==> config.mk <==
export PLATFORM = asap7
export DESIGN_NAME = fwd_hazard_unit
export DESIGN_NICKNAME = d
export VERILOG_FILES = /design/src/rtl/fwd_pkg.sv /design/src/rtl/fwd_match.sv /design/src/rtl/fwd_hazard_unit.sv
export SDC_FILE = /design/constraint.sdc
export NUM_CORES = 1
export LEC_CHECK = 0
export BUFFER_PORTS_ARGS = -buffer_cell BUFx4_ASAP7_75t_R
export CAP_MARGIN = 15
export CORE_MARGIN = 1
export CORE_UTILIZATION = 50
export CORNER = BC
export DETAILED_ROUTE_END_ITERATION = 8
export GPL_ROUTABILITY_DRIVEN = 1
export HOLD_SLACK_MARGIN = 5.0
export PLACE_DENSITY = 0.86
export REMOVE_ABC_BUFFERS = 1
export SYNTH_ARGS = -nofsm -noshare
export SYNTH_HDL_FRONTEND = slang
export SYNTH_SLANG_ARGS = --single-unit
==> constraint.sdc <==
# times in ps, capacitances in fF
create_clock -name clk -period 240 [get_ports clk]
set_clock_uncertainty 10 [all_clocks]
set_input_delay 12 -clock clk [delete_from_list [all_inputs] [get_ports clk]]
set_output_delay 12 -clock clk [all_outputs]
set_load 5 [all_outputs]
==> src/rtl/fwd_pkg.sv <==
// fwd_pkg: shared select codes, FSM encoding and register constants for forwarding
package fwd_pkg;
  localparam logic [1:0] SEL_REG   = 2'd0;
  localparam logic [1:0] SEL_EXMEM = 2'd1;
  localparam logic [1:0] SEL_MEMWB = 2'd2;
  localparam logic [4:0] REG_ZERO  = 5'd0;
  typedef enum logic {RUN = 1'b0, LU = 1'b1} state_t;
endpackage

==> src/rtl/fwd_match.sv <==
// fwd_match: compares one ID source against one shadow stage destination
module fwd_match
  import fwd_pkg::*;
(
  input  logic [4:0] src_i,
  input  logic       use_i,
  input  logic [4:0] rw_i,
  input  logic       wr_i,
  output logic       match_o
);
  assign match_o = use_i & wr_i & (rw_i == src_i) & (src_i != REG_ZERO);
endmodule

==> src/rtl/fwd_hazard_unit.sv <==
// fwd_hazard_unit: operand-forwarding selects and load-use stall/bubble control
module fwd_hazard_unit
  import fwd_pkg::*;
#(
  parameter int CNT_W = 16
) (
  input  logic             clk,
  input  logic             rst_n,
  input  logic [4:0]       id_rs,
  input  logic [4:0]       id_rt,
  input  logic             id_use_rs,
  input  logic             id_use_rt,
  input  logic [4:0]       dRw,
  input  logic             dRegWrite,
  input  logic             dMemToReg,
  output logic [1:0]       aluselectA,
  output logic [1:0]       aluselectB,
  output logic             stall,
  output logic             bubble,
  output logic [CNT_W-1:0] stall_cnt,
  output logic [CNT_W-1:0] fwd_cnt
);
  state_t           state_q, state_d;
  logic [4:0]       ex_rw_q, mem_rw_q;
  logic             ex_wr_q, ex_ld_q, mem_wr_q;
  logic [1:0]       sel_a_q, sel_a_d, sel_b_q, sel_b_d;
  logic [CNT_W-1:0] stall_cnt_q, stall_cnt_d, fwd_cnt_q, fwd_cnt_d;
  logic             a_ex, a_mem, b_ex, b_mem, hazard;

  fwd_match u_a_ex  (.src_i(id_rs), .use_i(id_use_rs), .rw_i(ex_rw_q),  .wr_i(ex_wr_q),  .match_o(a_ex));
  fwd_match u_a_mem (.src_i(id_rs), .use_i(id_use_rs), .rw_i(mem_rw_q), .wr_i(mem_wr_q), .match_o(a_mem));
  fwd_match u_b_ex  (.src_i(id_rt), .use_i(id_use_rt), .rw_i(ex_rw_q),  .wr_i(ex_wr_q),  .match_o(b_ex));
  fwd_match u_b_mem (.src_i(id_rt), .use_i(id_use_rt), .rw_i(mem_rw_q), .wr_i(mem_wr_q), .match_o(b_mem));

  assign hazard = ex_ld_q & (a_ex | b_ex);

  // FSM state register
  always_ff @(posedge clk or negedge rst_n) begin
    if (!rst_n) state_q <= RUN;
    else        state_q <= state_d;
  end

  // FSM next state: a load-use always costs exactly one LU cycle
  always_comb begin
    state_d = (state_q == RUN && hazard) ? LU : RUN;
  end

  // FSM outputs: stall and bubble are the same combinational hazard decode
  always_comb begin
    stall  = (state_q == RUN) & hazard;
    bubble = stall;
  end

  // Next selects (youngest producer wins) and saturating counter updates
  always_comb begin
    sel_a_d     = stall ? SEL_REG : a_ex ? SEL_EXMEM : a_mem ? SEL_MEMWB : SEL_REG;
    sel_b_d     = stall ? SEL_REG : b_ex ? SEL_EXMEM : b_mem ? SEL_MEMWB : SEL_REG;
    stall_cnt_d = stall_cnt_q + {{(CNT_W-1){1'b0}}, stall & ~&stall_cnt_q};
    fwd_cnt_d   = fwd_cnt_q + {{(CNT_W-1){1'b0}}, ((sel_a_d != SEL_REG) | (sel_b_d != SEL_REG)) & ~&fwd_cnt_q};
  end

  // Shadow EX/MEM destinations, registered selects and counters
  always_ff @(posedge clk or negedge rst_n) begin
    if (!rst_n) begin
      ex_rw_q     <= REG_ZERO;
      ex_wr_q     <= 1'b0;
      ex_ld_q     <= 1'b0;
      mem_rw_q    <= REG_ZERO;
      mem_wr_q    <= 1'b0;
      sel_a_q     <= SEL_REG;
      sel_b_q     <= SEL_REG;
      stall_cnt_q <= '0;
      fwd_cnt_q   <= '0;
    end else begin
      ex_rw_q     <= dRw;
      ex_wr_q     <= dRegWrite & ~bubble;
      ex_ld_q     <= dMemToReg & ~bubble;
      mem_rw_q    <= ex_rw_q;
      mem_wr_q    <= ex_wr_q;
      sel_a_q     <= sel_a_d;
      sel_b_q     <= sel_b_d;
      stall_cnt_q <= stall_cnt_d;
      fwd_cnt_q   <= fwd_cnt_d;
    end
  end

  assign aluselectA = sel_a_q;
  assign aluselectB = sel_b_q;
  assign stall_cnt  = stall_cnt_q;
  assign fwd_cnt    = fwd_cnt_q;
endmodule

==> results of run 1 <==
==> cells by family after synthesis <==
family | synth area share, %
compound gates | 6.12
xor+xnor | 16.9
other cells | 0.119
simple gates | 18.5
flops | 51.7
buf+inv | 6.68
==> where the power goes <==
group	total (mW)	switching [mW]	internal, mW
sequential	0.300	0.0214	0.279
clock	0.179	0.100	0.0786
combinational	0.286	0.141	0.145
==> registers in the layout (all words and copies together) (netlist names) <==
| register | count |
|---|---|
| aluselectA | 2 |
| aluselectB | 2 |
| ex_wr_q | 1 |
| state_q | 1 |
| ex_rw_q | 5 |
| fwd_cnt | 16 |
| stall_cnt | 16 |
| mem_wr_q | 1 |
| ex_ld_q | 1 |
| mem_rw_q | 5 |
==> worst max-delay path by stage <==
stage                    startpoint                      end  slack [ps]  cells past startpoint
6_report       ex_rw_q[1]$_DFF_PN0_     fwd_cnt[5]$_DFF_PN0_         -34                      9
5_1_grt        ex_rw_q[0]$_DFF_PN0_                   bubble         -39                      7
4_1_cts        ex_rw_q[1]$_DFF_PN0_    fwd_cnt[11]$_DFF_PN0_         -31                      8
3_5_place_dp   ex_rw_q[1]$_DFF_PN0_  stall_cnt[14]$_DFF_PN0_         -35                      7
3_3_place_gp   ex_rw_q[0]$_DFF_PN0_  stall_cnt[14]$_DFF_PN0_         -30                      7
2_1_floorplan  ex_rw_q[0]$_DFF_PN0_    fwd_cnt[11]$_DFF_PN0_         -56                      8
==> per-layer routing <==
metal / track usage (%) / vias up / share of wire [%]
M6: 0 / 0 / 0
M7: 0 / - / 0
M5: 3.31 / 0 / 5.7
M2: 16.6 / 1495 / 33
M4: 2.48 / 38 / 8.2
M1: - / 1036 / -
M3: 17.7 / 137 / 53
==> synthesized netlist by cell type <==
cell type	count
AO21x2_ASAP7_75t_R	1
INVx4_ASAP7_75t_R	1
AOI21x1_ASAP7_75t_R	2
AND2x4_ASAP7_75t_R	1
OR2x2_ASAP7_75t_R	4
TIEHIx1_ASAP7_75t_R	1
AOI211x1_ASAP7_75t_R	1
DFFASRHQNx1_ASAP7_75t_R	50
NAND2x2_ASAP7_75t_R	1
AND4x1_ASAP7_75t_R	4
OR3x1_ASAP7_75t_R	3
AO22x1_ASAP7_75t_R	1
BUFx6f_ASAP7_75t_R	1
INVx1_ASAP7_75t_R	49
AND3x1_ASAP7_75t_R	3
OA21x2_ASAP7_75t_R	2
OR4x1_ASAP7_75t_R	11
XNOR2x1_ASAP7_75t_R	17
AND5x1_ASAP7_75t_R	1
NAND2x1_ASAP7_75t_R	6
OR5x1_ASAP7_75t_R	11
AND3x2_ASAP7_75t_R	4
AO21x1_ASAP7_75t_R	3
NOR2x1_ASAP7_75t_R	10
BUFx2_ASAP7_75t_R	1
AO211x2_ASAP7_75t_R	1
OR3x2_ASAP7_75t_R	1
XNOR2x2_ASAP7_75t_R	20
AO221x1_ASAP7_75t_R	1
OAI22x1_ASAP7_75t_R	2
OAI21x1_ASAP7_75t_R	4
AND2x2_ASAP7_75t_R	9
==> worst max-delay path, stage by stage (launching register included) <==
cell                     delay (ps)
DFFASRHQNx1_ASAP7_75t_R          58
XNOR2x1_ASAP7_75t_R              21
OR4x1_ASAP7_75t_R                29
OR5x1_ASAP7_75t_R                36
AO21x2_ASAP7_75t_R               25
INVx4_ASAP7_75t_R                 8
AOI211x1_ASAP7_75t_R             10
BUFx6f_ASAP7_75t_R               21
AND4x1_ASAP7_75t_R               18
XNOR2x2_ASAP7_75t_R              20
==> layout make-up <==
class                   count  area [um2]  share of cell area [%]
clock inverters             1      0.0875                   0.161
clock buffers               7       0.773                    1.42
flip-flops and latches     50        19.0                    34.9
well taps                  62        1.81                    3.33
repair buffers            138        12.9                    23.7
multi-input cells         124        15.5                    28.4
tie cells                  50        2.19                    4.02
inverters                  50        2.23                    4.10
==> timing repair <==
| item | 4_1_cts | 5_1_grt |
|---|---|---|
| resized for setup | 9 | 4 |
| gates cloned | 0 | 0 |
| setup buffers | 6 | 5 |
| pin swaps | 20 | 6 |
| setup endpoints to repair | 32 | 35 |
| hold buffers | 30 | 0 |
| hold endpoints to repair | 59 | 0 |
==> layout by cell type, fill, tap and decap left out <==
| cell type | Yosys | routed |
|---|---|---|
| BUFx4_ASAP7_75t_R | 0 | 56 |
| DFFASRHQNx1_ASAP7_75t_R | 50 | 50 |
| TIEHIx1_ASAP7_75t_R | 1 | 50 |
| INVx1_ASAP7_75t_R | 49 | 49 |
| BUFx3_ASAP7_75t_R | 0 | 45 |
| BUFx2_ASAP7_75t_R | 1 | 35 |
| XNOR2x2_ASAP7_75t_R | 20 | 20 |
| XNOR2x1_ASAP7_75t_R | 17 | 17 |
| OR5x1_ASAP7_75t_R | 11 | 11 |
| OR4x1_ASAP7_75t_R | 11 | 11 |
| NOR2x1_ASAP7_75t_R | 10 | 9 |
| AND2x2_ASAP7_75t_R | 9 | 9 |
| BUFx6f_ASAP7_75t_R | 1 | 7 |
| NAND2x1_ASAP7_75t_R | 6 | 6 |
| OR2x2_ASAP7_75t_R | 4 | 4 |
| AND3x2_ASAP7_75t_R | 4 | 4 |
| AND4x1_ASAP7_75t_R | 4 | 4 |
| OAI21x1_ASAP7_75t_R | 4 | 4 |
| AND3x1_ASAP7_75t_R | 3 | 3 |
| OR3x1_ASAP7_75t_R | 3 | 3 |
| AO21x1_ASAP7_75t_R | 3 | 3 |
| INVx4_ASAP7_75t_R | 1 | 2 |
| OAI22x1_ASAP7_75t_R | 2 | 2 |
| AOI21x1_ASAP7_75t_R | 2 | 2 |
| OA21x2_ASAP7_75t_R | 2 | 2 |
| AO21x2_ASAP7_75t_R | 1 | 1 |
| NOR2x2_ASAP7_75t_R | 0 | 1 |
| AO221x1_ASAP7_75t_R | 1 | 1 |
| AO22x1_ASAP7_75t_R | 1 | 1 |
| AOI211x1_ASAP7_75t_R | 1 | 1 |
| NAND2x2_ASAP7_75t_R | 1 | 1 |
| AND2x4_ASAP7_75t_R | 1 | 1 |
| AO211x2_ASAP7_75t_R | 1 | 1 |
| OR3x2_ASAP7_75t_R | 1 | 1 |
| AND5x2_ASAP7_75t_R | 0 | 1 |
| BUFx8_ASAP7_75t_R | 0 | 1 |
| BUFx12_ASAP7_75t_R | 0 | 1 |
==> metrics by stage <==
stage | hold WS (ps) | area, um2 | TNS, ps | instances
3_3_place_gp | 8.27 | 49.9 | -497 | 434
6_report | 7.97 | 54.4 | -756 | 482
5_1_grt | 6.02 | 54.4 | -925 | 482
2_1_floorplan | -14.9 | 38.6 | -922 | 274
4_1_cts | 7.29 | 53.8 | -635 | 478
3_5_place_dp | 8.29 | 49.9 | -616 | 434
==> run_results.csv, run 1 <==
group,metric,value,unit
placed_design,count_of_buffers_inserted_at_the_top_level_ports,58,
job,number_of_max_cap_violations,0,
clock_network,cts_num_sinks,50,
setup_path,setup.worst_path.end_class,"flip-flop",
worst_hold_path,timing.hold.worst.class,"primary input to flip-flop",
global_routing,grt_start_max_net_pins,51,
finish,insertedDiodeCount,0,
synthesis,seq_area_frac_synth,51.7,%
sta,fmaxAchievable,3640,MHz
setup_path,worst-endpoint-arrival,294,ps
drt,route.antenna.remaining_nets,0,
finish,final.fill_count,319,
drt,drt-initial-drc-count,26,
drt,detail_route.wirelength.m2,235,um
drt,wl_m4,58,um
clock_network,insertion_delay,42,ps
worst_hold_path,worstHoldPathCells,5,
placed_design,post-dp-hpwl,542,um
synthesis,synth.distinct_cells,32,
finish,finish.net_count,440,
clock_network,clk_path_buf_depth,2,
setup_path,regToRegSetupSlack,-34,ps
sta,max_slew_margin,47.5,%
floorplanning,die_area,112,um2
drt,avgViaCountPerCell,5.61,
drt,wl_m3,372,um
floorplanning,initial_core_util,51.3,%
finish,drive_above_1_share,46.0,%
setup_path,ff2ff_path_depth,9,
synthesis,synth_area_leaders,"DFFASRHQNx1_ASAP7_75t_R 52%, XNOR2x2_ASAP7_75t_R 8.7%, XNOR2x1_ASAP7_75t_R 8.1%",
worst_hold_path,min_to,"aluselectB[1]$_DFF_PN0_",
clock_network,cts_root_buf,"BUFx2_ASAP7_75t_R",
finish,fin_util,76.1,%
floorplanning,die_width,10.6,um
floorplanning,num_rows,31,
synthesis,synth_largest_type_area_fraction,51.7,%
synthesis,library_cell_with_the_largest_summed_area_after_synthesis,"DFFASRHQNx1_ASAP7_75t_R",
clock_network,cts_tree,"built",
sta,final_max_slew_viols,0,
sta,timing.final.ws_setup,-34.4,ps
drt,post-route-drc-count,0,
finish,synthToLayoutAreaGrowth,48.2,%
synthesis,synth.yosys.warnings,1,
drt,routed_vias,2706,
clock_network,cts-buffers-inserted,5,
outcome,failed_checks,"setup timing",
setup_path,crit_fanout,14,
clock_network,htreeDepth,2,
pwr,total_power,765,uW
pwr,vdd_drop_max,4.27,mV
setup_path,cp.required,260,ps
global_routing,grt_first_pass_wirelength,1170,um
pwr,power_per_cell_area,14100,nW/um2
floorplanning,placeableCoreArea,71.4,um2
placed_design,dp_worst_slack,-34.8,ps
setup_path,critPathKind,"flip-flop to flip-flop",
drt,routed_wirelength,706,um
worst_hold_path,hold_start,"id_rt[1]",
sta,rsz_0062_raised_after_global_routing,"true",
synthesis,syn_area_per_cell,0.162,um2
synthesis,netlist_area,36.7,um2
floorplanning,top_level_ports,59,
outcome,status,"finished, violations left",
setup_path,r2r_start,"ex_rw_q[1]$_DFF_PN0_",
clock_network,clk_pin_slew,33,ps
placed_design,place_congestion,0.553,
sta,fin_crit_sh,114,%
setup_path,worstSetupStartpointType,"flip-flop",
sta,setup_viol_count_final,35,
synthesis,synthCells,227,
global_routing,global_route.usage.total,8.24,%
sta,timing_worst_slew_pin_value,168,ps
setup_path,regToRegEndpoint,"fwd_cnt[5]$_DFF_PN0_",
pwr,power.leakage,34.4,nW
drt,routedWlPerCell,1.46,um
drt,drtPass1Iterations,2,
sta,fin_crit,274,ps
synthesis,postSynthRegisterBits,50,
sta,timing.final.hold_violations,0,
floorplanning,die_height,10.6,um
global_routing,grt_remaining_overflow,0,
global_routing,first_global_vias,2735,
Power figures use the tool's default switching activity.
==> run 2: changes to the inputs <==
Settings changed: CORE_UTILIZATION 50 to 55, PLACE_DENSITY 0.86 to 0.89.
Clock period 240 ps to 280 ps, I/O delays scaled along.
==> run 2 against run 1 <==
The run now ends clean. Critical path depth is 1 higher. First-iteration DRC count is 65% higher. Combinational power is 27% lower. Via count is 3.5% lower. Count of clock-buffer cells in the layout is 2 lower.
==> run_results.csv, run 2 (synthesis gave the netlist of run 1 again) <==
group,metric,value,unit
sta,rsz_0062_raised_after_global_routing,"true",
global_routing,grt_remaining_overflow,0,
floorplanning,num_rows,29,
pwr,power.leakage,29.2,nW
pwr,pwr-share-clk,20.7,%
outcome,status,"complete, no violations",
drt,routed_wirelength,691,um
finish,final.fill_count,306,
pwr,power.share.switching,37.9,%
finish,synthToLayoutAreaGrowth,37.1,%
setup_path,cp.required,301,ps
sta,setup_viol_count_final,0,
floorplanning,placeableCoreArea,63.4,um2
finish,final_area,50.3,um2
setup_path,critPathMaxStageDelay,53,ps
finish,final_cell_mix,"58 x BUFx4_ASAP7_75t_R, 50 x DFFASRHQNx1_ASAP7_75t_R, 50 x TIEHIx1_ASAP7_75t_R",
placed_design,place_congestion,0.551,
clock_network,cts_num_sinks,50,
floorplanning,die_area,103,um2
setup_path,timing.critical_path.buf_inv,3,
setup_path,setup.worst_path.end_class,"flip-flop",
pwr,pwr-share-seq,44.5,%
pwr,power_per_cell_area,11900,nW/um2
sta,max_slew_margin,49.8,%
sta,timing_worst_slew_pin_value,161,ps
pwr,vdd_drop_max,3.24,mV
setup_path,critPathKind,"flip-flop to flip-flop",
sta,finalSetupTns,0,ps
finish,finish.net_count,404,
global_routing,grt_start_max_net_pins,51,
sta,timing.final.hold_violations,0,
placed_design,placedInstanceArea,46.8,um2
placed_design,dp_worst_slack,-0.0707,ps
drt,post-route-drc-count,0,
setup_path,critical-path-top-cell-by-count,"OR4x1_ASAP7_75t_R",
floorplanning,top_level_ports,59,
finish,fin_util,79.3,%
finish,multi_input_comb_area,15.2,um2
drt,route.antenna.remaining_nets,0,
clock_network,cts_root_buf,"BUFx2_ASAP7_75t_R",
drt,drtPass1Iterations,3,
clock_network,clk_path_buf_depth,2,
pwr,net-switching-power,227,uW
sta,fin_crit_sh,99.0,%
job,number_of_max_cap_violations,0,
drt,wl_m4,77,um
drt,routed_vias,2612,
finish,commonest_non_fill_non_tap_cell_in_the_layout,"BUFx4_ASAP7_75t_R",
clock_network,cts-buffers-inserted,5,
global_routing,grt_first_pass_wirelength,1140,um
worst_hold_path,timing.hold.worst.class,"primary input to flip-flop",
setup_path,crit_fanout,7,
drt,drt-initial-drc-count,43,
placed_design,count_of_buffers_inserted_at_the_top_level_ports,58,
global_routing,first_global_vias,2626,
clock_network,insertion_delay,45,ps
finish,sequential_cell_area,19.0,um2
floorplanning,initial_core_util,57.8,%
drt,detail_route.wirelength.m2,216,um
pwr,total_power,600,uW
sta,fin_crit,277,ps
pwr,power.combinational.fraction,34.9,%
clock_network,clk_pin_slew,33,ps
drt,avgViaCountPerCell,5.91,
global_routing,global_route.usage.total,8.76,%
finish,insertedDiodeCount,0,
finish,drive_above_1_share,40.4,%
pwr,power_report.internal_total,373,uW
setup_path,path_delay_family,"simple AND/OR/NAND/NOR gates",
drt,wl_m3,360,um
floorplanning,die_width,10.2,um
clock_network,htreeDepth,2,
setup_path,worstPathCellList,"BUFx3 -> XNOR2x1 -> OR4x1 -> OR4x1 -> AO21x2 -> INVx4 -> AOI211x1 -> BUFx6f -> AND4x1 -> XNOR2x2",
sta,timing.final.ws_setup,2.88,ps
setup_path,worst-endpoint-arrival,298,ps
sta,fmaxAchievable,3610,MHz
setup_path,worstSetupStartpointType,"flip-flop",
drt,routedWlPerCell,1.56,um
clock_network,cts_tree,"built",
sta,final_max_slew_viols,0,
placed_design,post-dp-hpwl,511,um
setup_path,critical-path-slowest-cell,"DFFASRHQNx1_ASAP7_75t_R",
floorplanning,die_height,10.2,um
[run 2: final cells by class]
class / instances / area share (%)
sequential: 50 / 37.7
multi-input combinational: 124 / 30.3
timing repair buffer: 102 / 18.7
inverter: 50 / 4.44
tie: 50 / 4.35
tap: 58 / 3.36
clock buffer: 5 / 0.725
clock inverter: 3 / 0.493
[run 2: power by group through the flow]
stage	Sequential [mW]	Combinational (mW)	Clock, mW
floorplan	0.269	0.132	0
global placement	0.272	0.195	0
finish	0.267	0.209	0.124
detailed placement	0.273	0.197	0
CTS	0.266	0.207	0.124
global route	0.269	0.216	0.130
[run 2: stage by stage]
step                hold WS, ps  instances
floorplan                 -12.9        274
global placement           10.3        396
detailed placement         10.3        396
CTS                        9.20        437
global route               8.42        442
finish                     9.54        442
[run 2: worst min-delay path: cells and delay by family]
kind / cells / cell delay (ps)
buffers and inverters: 5 / 63
[run 2: path summary, 6_finish.rpt]
check,start,to,slack (ps),depth (start not counted)
worst max-delay path,ex_rw_q[0]$_DFF_PN0_,fwd_cnt[5]$_DFF_PN0_,3,10
worst min-delay path,dRw[1],ex_rw_q[1]$_DFF_PN0_,10,5
worst max register to register,ex_rw_q[0]$_DFF_PN0_,fwd_cnt[5]$_DFF_PN0_,3,10
worst min register to register,ex_wr_q$_DFF_PN0_,mem_wr_q$_DFF_PN0_,26,1
max in group asynchronous,rst_n,mem_rw_q[1]$_DFF_PN0_,210,3
min in group asynchronous,rst_n,stall_cnt[7]$_DFF_PN0_,14,3
[run 2: metal layers]
layer / vias up / track usage, %
M3: 176 / 19.3
M2: 1427 / 16.9
M7: - / 0
M1: 968 / -
M4: 39 / 3.26
M6: 0 / 0
M5: 2 / 3.15
[run 2: what timing repair did]
item,4_1_cts,5_1_grt
hold buffers,30,0
resized for setup,0,1
pin swaps,2,6
setup buffers,3,4
setup endpoints to repair,9,9
gates cloned,0,1
endpoints found under the hold margin,59,0
==> run 3: changes to the inputs <==
Settings changed: ABC_AREA set to 1, CORE_UTILIZATION 55 to 57, PLACE_DENSITY 0.89 to 0.9, SETUP_SLACK_MARGIN set to 20.0, SYNTH_HIERARCHICAL set to 1, SYNTH_MINIMUM_KEEP_SIZE set to 0.
==> run 3 against run 2 <==
Final area increased by 16%. Critical path depth increased by 5. Setup slack improved by 6.0 ps. Final cell count increased by 20%. Count of clock-buffer cells in the layout increased by 2. First-iteration DRC count increased by 44%. Via count increased by 14%. Global-route usage decreased by 0.43 points. Core utilization increased by 1.2 points. Combinational power decreased by 6%. Sequential share of layout area decreased by 5.1 points.
==> run_results.csv, run 3 <==
group,metric,value,unit
drt,drtPass1Iterations,3,
pwr,power_per_cell_area,9500,nW/um2
pwr,vdd_drop_max,3.75,mV
setup_path,setup.worst_path.end_class,"flip-flop",
synthesis,synth_area_leaders,"DFFASRHQNx1_ASAP7_75t_R 44%, NOR2x1_ASAP7_75t_R 10%, INVx1_ASAP7_75t_R 6.4%",
synthesis,postSynthRegisterBits,50,
drt,avgViaCountPerCell,5.63,
synthesis,library_cell_with_the_largest_summed_area_after_synthesis,"DFFASRHQNx1_ASAP7_75t_R",
global_routing,grt_remaining_overflow,0,
pwr,total_power,553,uW
global_routing,first_global_vias,2937,
clock_network,insertion_delay,42,ps
synthesis,synth.distinct_cells,29,
setup_path,cp.required,299,ps
clock_network,cts_tree,"built",
drt,wl_m3,422,um
floorplanning,top_level_ports,59,
drt,drt-initial-drc-count,62,
sta,finalSetupTns,0,ps
setup_path,critPathKind,"flip-flop to flip-flop",
finish,final_cell_mix,"56 x BUFx4_ASAP7_75t_R, 54 x INVx1_ASAP7_75t_R, 51 x NOR2x1_ASAP7_75t_R",
setup_path,worst-endpoint-arrival,290,ps
clock_network,clk_path_buf_depth,2,
finish,insertedDiodeCount,0,
setup_path,worstSetupStartpointType,"flip-flop",
sta,timing.final.hold_violations,0,
floorplanning,num_rows,31,
setup_path,worstPathCellList,"INVx2 -> INVx2 -> NOR2x1 -> NOR2x1 -> NAND3x1 -> NOR3x1 -> NOR2x2 -> INVx2 -> NAND2x2 -> OAI21x1 -> AOI21x1 -> NAND3x2 -> INVx2 -> NAND2x1 -> XOR2x2",
synthesis,postSynth.asyncResetShare,100,%
synthesis,seq_area_frac_synth,43.8,%
finish,finish.net_count,488,
drt,routedWlPerCell,1.49,um
sta,fmaxAchievable,3690,MHz
job,number_of_max_cap_violations,0,
floorplanning,placeableCoreArea,72.3,um2
sta,setup_viol_count_final,0,
setup_path,critical-path-top-cell-by-count,"INVx2_ASAP7_75t_R",
clock_network,cts_num_sinks,50,
clock_network,cts-buffers-inserted,5,
clock_network,clk_pin_slew,33,ps
synthesis,synth_largest_type_area_fraction,43.8,%
floorplanning,die_area,115,um2
synthesis,synth.yosys.warnings,36,
setup_path,crit_fanout,5,
synthesis,synthCells,306,
floorplanning,initial_core_util,59.8,%
sta,fin_crit_sh,96.8,%
drt,detail_route.wirelength.m2,250,um
floorplanning,die_height,10.7,um
setup_path,path_delay_family,"simple AND/OR/NAND/NOR gates",
synthesis,synth_common_cells,"63 x INVx1_ASAP7_75t_R, 51 x NOR2x1_ASAP7_75t_R, 50 x DFFASRHQNx1_ASAP7_75t_R",
synthesis,post-synth-top-count-cell,"INVx1_ASAP7_75t_R",
drt,post-route-drc-count,0,
synthesis,syn_area_per_cell,0.141,um2
sta,timing_worst_slew_pin_value,168,ps
drt,routed_vias,2983,
finish,drive_above_1_share,41.5,%
finish,commonest_non_fill_non_tap_cell_in_the_layout,"BUFx4_ASAP7_75t_R",
drt,routed_wirelength,789,um
setup_path,critPathMaxStageDelay,47,ps
synthesis,netlist_area,43.2,um2
finish,synthToLayoutAreaGrowth,34.7,%
synthesis,synth_ff_type,"DFFASRHQNx1_ASAP7_75t_R",
drt,route.antenna.remaining_nets,0,
sta,fin_crit,271,ps
placed_design,place_congestion,0.572,
global_routing,global_route.usage.total,8.33,%
sta,max_slew_margin,47.4,%
clock_network,cts_root_buf,"BUFx2_ASAP7_75t_R",
clock_network,htreeDepth,2,
drt,topRoutingLayerUsed,"M5",
sta,final_max_slew_viols,0,
drt,wl_m4,80,um
placed_design,post-dp-hpwl,558,um
global_routing,grt_first_pass_wirelength,1250,um
outcome,status,"complete, no violations",
global_routing,grt_start_max_net_pins,51,
setup_path,timing.critical_path.buf_inv,4,
pwr,power.leakage,33.5,nW
worst_hold_path,timing.hold.worst.class,"primary input to flip-flop",
placed_design,count_of_buffers_inserted_at_the_top_level_ports,58,
sta,rsz_0062_raised_after_global_routing,"true",
floorplanning,die_width,10.7,um
setup_path,critical-path-slowest-cell,"DFFASRHQNx1_ASAP7_75t_R",
==> run 3: through the flow <==
stage	instance area (um2)	hold slack, ps	setup slack [ps]	std cells	utilization, %
global route	58.2	9.31	-0.227	530	80.5
CTS	56.6	10.3	11.5	520	78.3
floorplan	45.3	-12.9	5.51	354	-
finish	58.2	10.8	8.85	530	80.5
global placement	53.1	10.2	12.7	475	73.4
detailed placement	53.1	10.3	7.22	475	73.4
==> run 3: path summary, 6_finish.rpt <==
kind,start,endpoint,slack (ps),depth (start not counted)
setup / recovery,ex_rw_q[3]$_DFF_PN0_,fwd_cnt[9]$_DFF_PN0_,9,15
hold / removal,dRw[0],ex_rw_q[0]$_DFF_PN0_,11,5
setup reg to reg,ex_rw_q[3]$_DFF_PN0_,fwd_cnt[9]$_DFF_PN0_,9,15
hold reg to reg,ex_rw_q[1]$_DFF_PN0_,mem_rw_q[1]$_DFF_PN0_,25,1
max in group asynchronous,rst_n,stall_cnt[10]$_DFF_PN0_,209,3
min in group asynchronous,rst_n,stall_cnt[2]$_DFF_PN0_,12,3
==> run 3: what timing repair did <==
action                                 CTS  global route
setup buffers                            8            10
hold buffers                            29             0
gates resized for setup                  4            17
pin swaps                               14            15
endpoints found under the hold margin   58             0
setup endpoints to repair               27            27
==> run 3: power breakdown <==
group	switching, mW	internal (mW)	leakage [nW]
logic	0.110	0.0854	27.5
clock network	0.0848	0.0356	0.353
registers	0.0188	0.218	5.62
==> run 3: kinds of logic (layout without fill, tap and decap cells) <==
logic type / Yosys count / after routing / synth area share [%]
AO/OA/AOI/OAI: 24 / 24 / 6.58
other: 1 / 50 / 0.101
flip-flops: 50 / 50 / 43.8
AND/OR/NAND/NOR: 126 / 126 / 30.7
XOR/XNOR: 28 / 28 / 10.5
buffers and inverters: 77 / 190 / 8.33
==> run 3: final cells by class <==
cell class / instances / area [um2]
multi-input cells: 178 / 21.2
flip-flops and latches: 50 / 19.0
fillers: 301 / 14.1
repair buffers: 106 / 9.84
inverters: 76 / 3.69
tie cells: 50 / 2.19
well taps: 62 / 1.81
clock buffers: 7 / 0.510
clock inverters: 1 / 0.0729
==> run 3: tightest hold or removal path, cell delays in order <==
cell and delay [ps]:
BUFx2_ASAP7_75t_R 10, BUFx2_ASAP7_75t_R 12, BUFx2_ASAP7_75t_R 12, BUFx4_ASAP7_75t_R 17, BUFx2_ASAP7_75t_R 13
==> run 3: metal layers <==
| layer | up-vias | track usage [%] |
|---|---|---|
| M2 | 1599 | 16.8 |
| M7 | - | 0 |
| M3 | 182 | 17.9 |
| M1 | 1163 | - |
| M6 | 0 | 0 |
| M5 | 0 | 2.63 |
| M4 | 39 | 3.21 |
